[src/rtl/dmem_stream_loader_if.sv]
// Bundle of the host-side byte stream, load control/status and dmem write port
// used by dmem_stream_loader.
interface dmem_stream_loader_if #(
    parameter int COUNT_W = 16
);
    logic               start;
    logic [31:0]        base_addr;
    logic [COUNT_W-1:0] byte_count;
    logic               in_valid;
    logic [7:0]         in_data;
    logic               in_ready;
    logic [31:0]        daddr;
    logic [31:0]        dwdata;
    logic               dwrite;
    logic [1:0]         dsize;
    logic               busy;
    logic               done;
    logic               err;
    logic [COUNT_W-1:0] bytes_loaded;

    // Host / byte-source side.
    modport master (
        output start, base_addr, byte_count, in_valid, in_data,
        input  in_ready, daddr, dwdata, dwrite, dsize, busy, done, err, bytes_loaded
    );

    // Loader side.
    modport slave (
        input  start, base_addr, byte_count, in_valid, in_data,
        output in_ready, daddr, dwdata, dwrite, dsize, busy, done, err, bytes_loaded
    );
endinterface

[src/rtl/dmem_stream_loader.sv]
// Packs an incoming byte stream big-endian into words and writes them into dmem;
// a trailing partial word is flushed as individual byte writes.
module dmem_stream_loader #(
    parameter int COUNT_W = 16
) (
    input  logic                 clk,
    input  logic                 reset,
    dmem_stream_loader_if.slave  bus
);
    typedef enum logic [2:0] {
        S_IDLE,
        S_COLLECT,
        S_WRITE,
        S_FLUSH,
        S_DONE
    } state_e;

    state_e             state_q, state_d;
    logic [31:0]        addr_q, addr_d;
    logic [31:0]        word_q, word_d;
    logic [COUNT_W-1:0] remaining_q, remaining_d;
    logic [COUNT_W-1:0] loaded_q, loaded_d;
    logic [1:0]         idx_q, idx_d;
    logic               err_q, err_d;
    logic               done_q, done_d;
    logic [31:0]        hold_addr_q, hold_addr_d;
    logic [31:0]        hold_data_q, hold_data_d;
    logic [1:0]         hold_size_q, hold_size_d;

    logic               in_ready_c;
    logic               dwrite_c;
    logic [31:0]        wr_addr_c;
    logic [31:0]        wr_data_c;
    logic [1:0]         wr_size_c;

    // NOTE: every variable gets a default before the case so no path can leave
    // one unassigned, which would otherwise infer a latch.
    always_comb begin
        state_d     = state_q;
        addr_d      = addr_q;
        word_d      = word_q;
        remaining_d = remaining_q;
        loaded_d    = loaded_q;
        idx_d       = idx_q;
        err_d       = 1'b0;
        done_d      = 1'b0;
        in_ready_c  = 1'b0;
        dwrite_c    = 1'b0;
        wr_addr_c   = hold_addr_q;
        wr_data_c   = hold_data_q;
        wr_size_c   = hold_size_q;

        unique case (state_q)
            S_IDLE: begin
                if (bus.start) begin
                    if (bus.base_addr[1:0] != 2'b00) begin
                        err_d = 1'b1;
                    end else if (bus.byte_count == '0) begin
                        state_d = S_DONE;
                    end else begin
                        addr_d      = bus.base_addr;
                        remaining_d = bus.byte_count;
                        loaded_d    = '0;
                        idx_d       = 2'd0;
                        state_d     = S_COLLECT;
                    end
                end
            end

            S_COLLECT: begin
                in_ready_c = 1'b1;
                if (bus.in_valid) begin
                    unique case (idx_q)
                        2'd0: word_d[31:24] = bus.in_data;
                        2'd1: word_d[23:16] = bus.in_data;
                        2'd2: word_d[15:8]  = bus.in_data;
                        2'd3: word_d[7:0]   = bus.in_data;
                    endcase
                    idx_d       = idx_q + 2'd1;
                    remaining_d = remaining_q - COUNT_W'(1);
                    if (idx_q == 2'd3) begin
                        state_d = S_WRITE;
                    end else if (remaining_q == COUNT_W'(1)) begin
                        state_d = S_FLUSH;
                    end
                end
            end

            S_WRITE: begin
                dwrite_c  = 1'b1;
                wr_addr_c = addr_q;
                wr_data_c = word_q;
                wr_size_c = 2'b10;
                addr_d    = addr_q + 32'd4;
                loaded_d  = loaded_q + COUNT_W'(4);
                idx_d     = 2'd0;
                state_d   = (remaining_q == '0) ? S_DONE : S_COLLECT;
            end

            // Buffered bytes sit left-justified in word_q; shift one out per cycle.
            S_FLUSH: begin
                dwrite_c  = 1'b1;
                wr_addr_c = addr_q;
                wr_data_c = {24'h0, word_q[31:24]};
                wr_size_c = 2'b00;
                addr_d    = addr_q + 32'd1;
                loaded_d  = loaded_q + COUNT_W'(1);
                word_d    = {word_q[23:0], 8'h00};
                idx_d     = idx_q - 2'd1;
                if (idx_q == 2'd1) begin
                    state_d = S_DONE;
                end
            end

            S_DONE: begin
                done_d  = 1'b1;
                state_d = S_IDLE;
            end

            default: state_d = S_IDLE;
        endcase

        hold_addr_d = dwrite_c ? wr_addr_c : hold_addr_q;
        hold_data_d = dwrite_c ? wr_data_c : hold_data_q;
        hold_size_d = dwrite_c ? wr_size_c : hold_size_q;
    end

    // NOTE: state registers use non-blocking assignments so every flop samples
    // the pre-edge values regardless of statement order.
    always_ff @(posedge clk) begin
        if (reset) begin
            state_q     <= S_IDLE;
            addr_q      <= '0;
            word_q      <= '0;
            remaining_q <= '0;
            loaded_q    <= '0;
            idx_q       <= 2'd0;
            err_q       <= 1'b0;
            done_q      <= 1'b0;
            hold_addr_q <= '0;
            hold_data_q <= '0;
            hold_size_q <= 2'b00;
        end else begin
            state_q     <= state_d;
            addr_q      <= addr_d;
            word_q      <= word_d;
            remaining_q <= remaining_d;
            loaded_q    <= loaded_d;
            idx_q       <= idx_d;
            err_q       <= err_d;
            done_q      <= done_d;
            hold_addr_q <= hold_addr_d;
            hold_data_q <= hold_data_d;
            hold_size_q <= hold_size_d;
        end
    end

    assign bus.in_ready     = in_ready_c;
    assign bus.dwrite       = dwrite_c;
    assign bus.daddr        = wr_addr_c;
    assign bus.dwdata       = wr_data_c;
    assign bus.dsize        = wr_size_c;
    assign bus.busy         = (state_q != S_IDLE);
    assign bus.done         = done_q;
    assign bus.err          = err_q;
    assign bus.bytes_loaded = loaded_q;
endmodule
[src/flat_wrapper.sv]
// flat-port wrapper written by rule: the top's interface ports become plain ports
module dmem_stream_loader_flat 
#(
    parameter int COUNT_W = 16
)
  (clk, reset, bus_start, bus_base_addr, bus_byte_count, bus_in_valid, bus_in_data, bus_in_ready, bus_daddr, bus_dwdata, bus_dwrite, bus_dsize, bus_busy, bus_done, bus_err, bus_bytes_loaded);
  dmem_stream_loader_if #(.COUNT_W(COUNT_W)) bus_i ();
  input  logic clk;
  input  logic reset;
  input wire logic [$bits(bus_i.start)-1:0] bus_start;
  input wire logic [$bits(bus_i.base_addr)-1:0] bus_base_addr;
  input wire logic [$bits(bus_i.byte_count)-1:0] bus_byte_count;
  input wire logic [$bits(bus_i.in_valid)-1:0] bus_in_valid;
  input wire logic [$bits(bus_i.in_data)-1:0] bus_in_data;
  output wire logic [$bits(bus_i.in_ready)-1:0] bus_in_ready;
  output wire logic [$bits(bus_i.daddr)-1:0] bus_daddr;
  output wire logic [$bits(bus_i.dwdata)-1:0] bus_dwdata;
  output wire logic [$bits(bus_i.dwrite)-1:0] bus_dwrite;
  output wire logic [$bits(bus_i.dsize)-1:0] bus_dsize;
  output wire logic [$bits(bus_i.busy)-1:0] bus_busy;
  output wire logic [$bits(bus_i.done)-1:0] bus_done;
  output wire logic [$bits(bus_i.err)-1:0] bus_err;
  output wire logic [$bits(bus_i.bytes_loaded)-1:0] bus_bytes_loaded;
  assign bus_i.start = bus_start;
  assign bus_i.base_addr = bus_base_addr;
  assign bus_i.byte_count = bus_byte_count;
  assign bus_i.in_valid = bus_in_valid;
  assign bus_i.in_data = bus_in_data;
  assign bus_in_ready = bus_i.in_ready;
  assign bus_daddr = bus_i.daddr;
  assign bus_dwdata = bus_i.dwdata;
  assign bus_dwrite = bus_i.dwrite;
  assign bus_dsize = bus_i.dsize;
  assign bus_busy = bus_i.busy;
  assign bus_done = bus_i.done;
  assign bus_err = bus_i.err;
  assign bus_bytes_loaded = bus_i.bytes_loaded;
  dmem_stream_loader #(.COUNT_W(COUNT_W)) u_core (.clk(clk), .reset(reset), .bus(bus_i));
endmodule
[config.mk]
export PLATFORM = ihp-sg13g2
export DESIGN_NAME = dmem_stream_loader_flat
export DESIGN_NICKNAME = d
export VERILOG_FILES = /design/src/rtl/dmem_stream_loader_if.sv /design/src/rtl/dmem_stream_loader.sv /design/src/flat_wrapper.sv
export SDC_FILE = /design/constraint.sdc
export NUM_CORES = 1
export LEC_CHECK = 0
export BUFFER_PORTS_ARGS = -buffer_cell sg13g2_buf_1
export CORE_ASPECT_RATIO = 1.2
export CORE_MARGIN = 18
export CORE_UTILIZATION = 40
export CTS_BUF_LIST = sg13g2_buf_4
export CTS_CLUSTER_SIZE = 5
export DETAILED_ROUTE_END_ITERATION = 12
export GPL_TIMING_DRIVEN = 0
export SYNTH_ARGS = -nofsm -noshare
export SYNTH_HDL_FRONTEND = slang
export SYNTH_SLANG_ARGS = --single-unit
export TNS_END_PERCENT = 30
[constraint.sdc]
create_clock -name clk -period 1.91 [get_ports clk]
set_input_delay 0.2865 -clock clk [delete_from_list [all_inputs] [get_ports clk]]
set_output_delay 0.2865 -clock clk [all_outputs]
set_load 0.01 [all_outputs]
# After elaboration in Yosys (flattened, before gate mapping)
# Index checks and enable logic that the tools add are counted.
[classes] add_sub_neg=7 eq_ne=18 mux=40 bitwise_logic=2 n_reduce_logical=20
[ops] cell="2-to-1 mux 32 bit" count=5
[ops] cell="case mux 32 bit (2 select lines)" count=2
[ops] cell="2-to-1 mux 16 bit" count=7
[ops] cell="case mux 32 bit (3 select lines)" count=1
[ops] cell="case mux 16 bit (3 select lines)" count=1
[ops] cell="adder 32 x 1 -> 32 bit (second input constant)" count=1
[ops] cell="adder 32 x 3 -> 32 bit (second input constant)" count=1
[ops] cell="logical NOT 16 bit" count=2
[ops] cell="2-to-1 mux 8 bit" count=4
[ops] cell="case mux 16 bit (2 select lines)" count=1
[ops] cell="2-to-1 mux 3 bit" count=8
[ops] cell="adder 16 x 1 -> 16 bit (second input constant)" count=1
[ops] cell="adder 16 x 3 -> 16 bit (second input constant)" count=1
[ops] cell="equality test 16 x 1 -> 1 bit (second input constant)" count=1
[ops] cell="subtractor 16 x 1 -> 16 bit (second input constant)" count=1
[ops] cell="AND reduction 5 bit" count=3
[ops] cell="inequality test 2 bit (second input constant)" count=6
[ops] cell="case mux 3 bit (4 select lines)" count=1
[ops] cell="AND reduction 3 bit" count=4
[ops] cell="2-to-1 mux 2 bit" count=4
[ops] cell="case mux 2 bit (4 select lines)" count=1
[ops] cell="equality test 3 x 2 -> 1 bit (second input constant)" count=2
[ops] cell="inequality test 2 x 1 -> 1 bit (second input constant)" count=3
[ops] cell="nonzero test 2 bit" count=3
[ops] cell="other kinds (17)" count=23
[totals] ff_bits=169 input_bits=60 out_inout_bits=87 elab_cells=101

# Longest topological paths before layout
[logic_depth] ltp_word=5 mapped_depth=11 mapped_depth_nobuf=8

# Worst setup path after synthesis
# OpenSTA, ideal clock, no wires.
[synth_timing] path_kind="flip-flop to flip-flop" startpoint="register u_core.addr_q[17]" endpoint="register u_core.addr_q[30]" setup_ps=124 arrival_ps=1316 t_required_ps=1786 path_slack_ps=470 stages_incl_launch_ff=9 path_buffers=2 synth_period_minus_slack_ps=1440 cell_sequence="dfrbpq_1 -> buf_8 -> nand4_1 -> nor4_2 -> nand3_1 -> buf_4 -> nor3_2 -> mux2_2 -> a21oi_2"
[synth_via] elab_chain_cells=2 word_cells_on_any_way=3 cone_classes="2 x add/sub; 1 x mux"
[synth_rtl] item="start: declaration" line="dmem_stream_loader.sv:19" text="logic [31:0] addr_q, addr_d;"
[synth_rtl] item="start signal: assignment" line="dmem_stream_loader.sv:145" text="addr_q <= addr_d;"
[synth_rtl] item="adder 32 x 1 -> 32 bit or adder 32 x 3 -> 32 bit (tied branches)" line="dmem_stream_loader.sv:106, dmem_stream_loader.sv:94"
[synth_rtl] item="case mux 32 bit (3 select lines) *" line="dmem_stream_loader.sv:53" text="unique case (state_q)"
# Mark *: on every way between the ends. The rest lies on a longest branch, timed or not.
# A chain may end at the register's enable or synchronous reset.

# Final worst setup path
[layout_timing] startpoint="register u_core.state_q[0]" endpoint="output bus_dsize[1]"
[layout_via] elab_chain_cells=2 word_cells_on_any_way=3 cone_classes="2 x eq/ne; 1 x mux"
[layout_rtl] item="start: declaration" line="dmem_stream_loader.sv:18" text="state_e state_q, state_d;"
[layout_rtl] item="start signal: assignment" line="dmem_stream_loader.sv:144" text="state_q <= state_d;"
[layout_rtl] item="equality test 3 x 2 -> 1 bit" line="dmem_stream_loader.sv:53"
[layout_rtl] item="case mux 2 bit (2 select lines) *" line="dmem_stream_loader.sv:53"
[layout_rtl] item="end: declaration" line="flat_wrapper.sv:19" text="output wire logic [$bits(bus_i.dsize)-1:0] bus_dsize;"
# Marked as above.

==> results.txt <==
outcome: complete, but fails checks
failing checks: max-fanout violations
total iterations of the first detailed-routing run: 5
Synth Area per Inst: 15.5 um2
Tapcells: 0
die area: 58700 um2
clock latency on the worst-skew pair: 400 ps
Achievable Freq: 537 MHz
post-route cell area: 21000 um2
I/O pins: 147
total track usage: 10.0%
Vias: 9026
Max VDD drop: 0.00523 V
drt via density: 5.87
period utilisation layout: 97.4%
MaxCap Viol Count: 0
sw frac: 17.3%
Die X: 224 um
Pins Over Slew Limit: 0
Post-Syn Area: 17000 um2
Initial Util: 40.6%
Final #Nets: 1590
Synth top area share: 48.7%
Placed Area: 19700 um2
Worst-Margin Slew: 395 ps
Worst setup EP type: output port
Slew HR: 84.2%
num rows: 59
Max Root-Sink Buffers: 3
Fin Hold WS: 59.7 ps
post-synthesis cell type count: 38
final hold vios: 0
total power: 7.20 mW
Cells after Synth: 1097
PnR worst setup slack: 49.4 ps
Core Util, Final: 50.3%
CTS tree: built
PortBufs: 144
pin count of the biggest net entering global routing: 17
CP arrival: 1570 ps
Final TNS setup: 0 ps
P_sw: 1.24 mW
Finish-stage setup viols: 0
initial antenna violation count: 0
min Tclk post-route: 1860 ps
TritonCTS Buffers: 49
post-DP HPWL: 35900 um
Sink Count: 169
sequential power share: 67.6%
Min-Delay Path Class: in2reg
leading area contributor after synthesis: dfrbpq_1
WL per Instance: 29.2 um
Root Driver: buf_4
CP max FO: 8
fillcell total: 2504
WS Path Type: reg2out
Non-Filler Instances: 1537
Worst EP required: 1620 ps
Die Height: 262 um
PD cells: 342 nW/um2
Post-DRT Antenna Nets: 0
number of synthesized register bits: 169
yosys synthesis warning count: 1
RSZ-0062 raised after global routing: yes
core area: 41900 um2
H-tree depth: 5
area grow syn2layout: 23.8%
Internal: 5.95 mW
initial drt markers: 539
Setup Skew: 13.7 ps
Setup WS pre-CTS: -458 ps
clock-pin slew on the worst setup and hold paths: 40 ps
share of post-route cells with drive strength above 1: 11.3%
DRC viols: 0
ranking of synthesized cells by area: dfrbpq_1 (49%), nand2_1 (5.6%), o21ai_1 (5.2%)
vias in the first global route: 8959
dpl cells: 1472
Total Routed Length: 44900 um
crit start category: flip-flop
pins over their fanout limit: 1
GPL Wtd Cong: 0.522
Comb pwr share: 6.4%
grt total ovfl: 0
Seq/Total Area, Yosys: 48.7%
first-pass GRT wire length: 66000 um
Clock Power Share: 25.9%
ANT cells: 0
Leakage: 1380 nW
==> synth_stat cells <==
cell	count
nor4_1	17
buf_4	2
nor2_2	3
a221oi_1	18
and3_1	8
nor4_2	4
a21o_2	1
mux2_1	48
nand3_1	34
nand2_1	132
tiehi	1
buf_2	20
a21oi_2	3
or4_1	1
nand3b_1	4
inv_1	42
or3_1	3
nand2_2	2
and4_1	4
buf_8	4
a21o_1	8
nor2b_1	6
nor3_2	3
nand4_1	19
and2_1	88
o21ai_1	98
nor3_1	32
a22oi_1	22
or2_2	1
a21oi_1	93
nand2b_1	12
dfrbpq_1	169
nor2_1	104
or2_1	10
xor2_1	5
buf_1	70
mux2_2	3
xnor2_1	3
==> power by group through the flow <==
| stage | sequential, mW | clock (mW) | combinational [mW] |
|---|---|---|---|
| floorplan | 4.92 | 0 | 0.277 |
| global placement | 4.93 | 0 | 0.407 |
| detailed placement | 4.93 | 0 | 0.435 |
| CTS | 4.87 | 1.89 | 0.452 |
| global route | 4.87 | 2.05 | 0.514 |
| finish | 4.87 | 1.87 | 0.461 |
==> per-layer routing <==
| layer | wire length [um] | global-route usage (%) | up-vias |
|---|---|---|---|
| Metal5 | 17 | 0 | - |
| Metal3 | 19800 | 15.6 | 296 |
| Metal4 | 2420 | 0.440 | 4 |
| Metal1 | - | - | 4604 |
| Metal2 | 22700 | 25.1 | 4122 |
==> worst paths after layout <==
check / to / startpoint / depth (start not counted) / slack [ps]
min reg2reg: u_core.remaining_q[14] / u_core.remaining_q[14] / 2 / 300
max: bus_dsize[1] / u_core.state_q[0] / 9 / 50
min: u_core.addr_q[18] / bus_base_addr[18] / 3 / 60
max reg2reg: u_core.addr_q[26] / u_core.state_q[1] / 13 / 80
==> area by class of cell <==
type / instances / area (um2) / area share [%]
tie cells: 169 / 1230 / 5.83
flip-flops and latches: 169 / 8280 / 39.4
repair buffers: 217 / 1930 / 9.19
clock inverters: 9 / 49.0 / 0.233
multi-input cells: 789 / 7710 / 36.7
plain buffers: 93 / 885 / 4.21
inverters: 42 / 240 / 1.14
clock buffers: 49 / 711 / 3.38
==> cell families (layout without fill, tap and decap cells) <==
group / count (synthesis) / after routing / share of synthesized area (%)
buffers and inverters: 138 / 410 / 6.13
AOI/OAI and AO/OA: 243 / 243 / 14.1
and+or+nand+nor: 487 / 487 / 24.8
muxes: 51 / 51 / 5.48
other: 1 / 169 / 0.0427
xor gates and xnor gates: 8 / 8 / 0.684
DFF: 169 / 169 / 48.7
==> sequential cells by signal (all words and copies together) (netlist names) <==
name,flops
u_core.idx_q,2
u_core.bus.bytes_loaded,16
u_core.hold_data_q,32
u_core.addr_q,32
u_core.state_q,3
u_core.bus.err,1
u_core.word_q,32
u_core.bus.done,1
u_core.remaining_q,16
u_core.hold_size_q,2
u_core.hold_addr_q,32
==> critical path, stage by stage, from the launching register on <==
cell      delay [ps]
dfrbpq_2         210
buf_8             90
nor2b_1          120
buf_2            120
buf_4            120
and2_2           150
buf_4            130
buf_8             90
a21oi_1           40
buf_1            110
==> layout by cell type (no fill, tap or decap), drive strengths merged, types with 9 or more instances in the layout <==
cell type  count
nor3          35
nor4          21
nand3         34
or2           11
a22oi         22
inv           51
mux2          51
dfrbpq       169
a21o           9
nor2         107
tiehi        169
and2          88
nand2        134
nand4         19
a21oi         96
o21ai         98
nand2b        12
a221oi        18
buf          359
==> what timing repair did <==
action,CTS,global route
setup buffers,4,6
resized for setup,90,39
hold buffers,0,0
endpoints found under the setup margin,132,71
pin swaps,4,11
No activity file was read; power rests on OpenSTA's default activity.
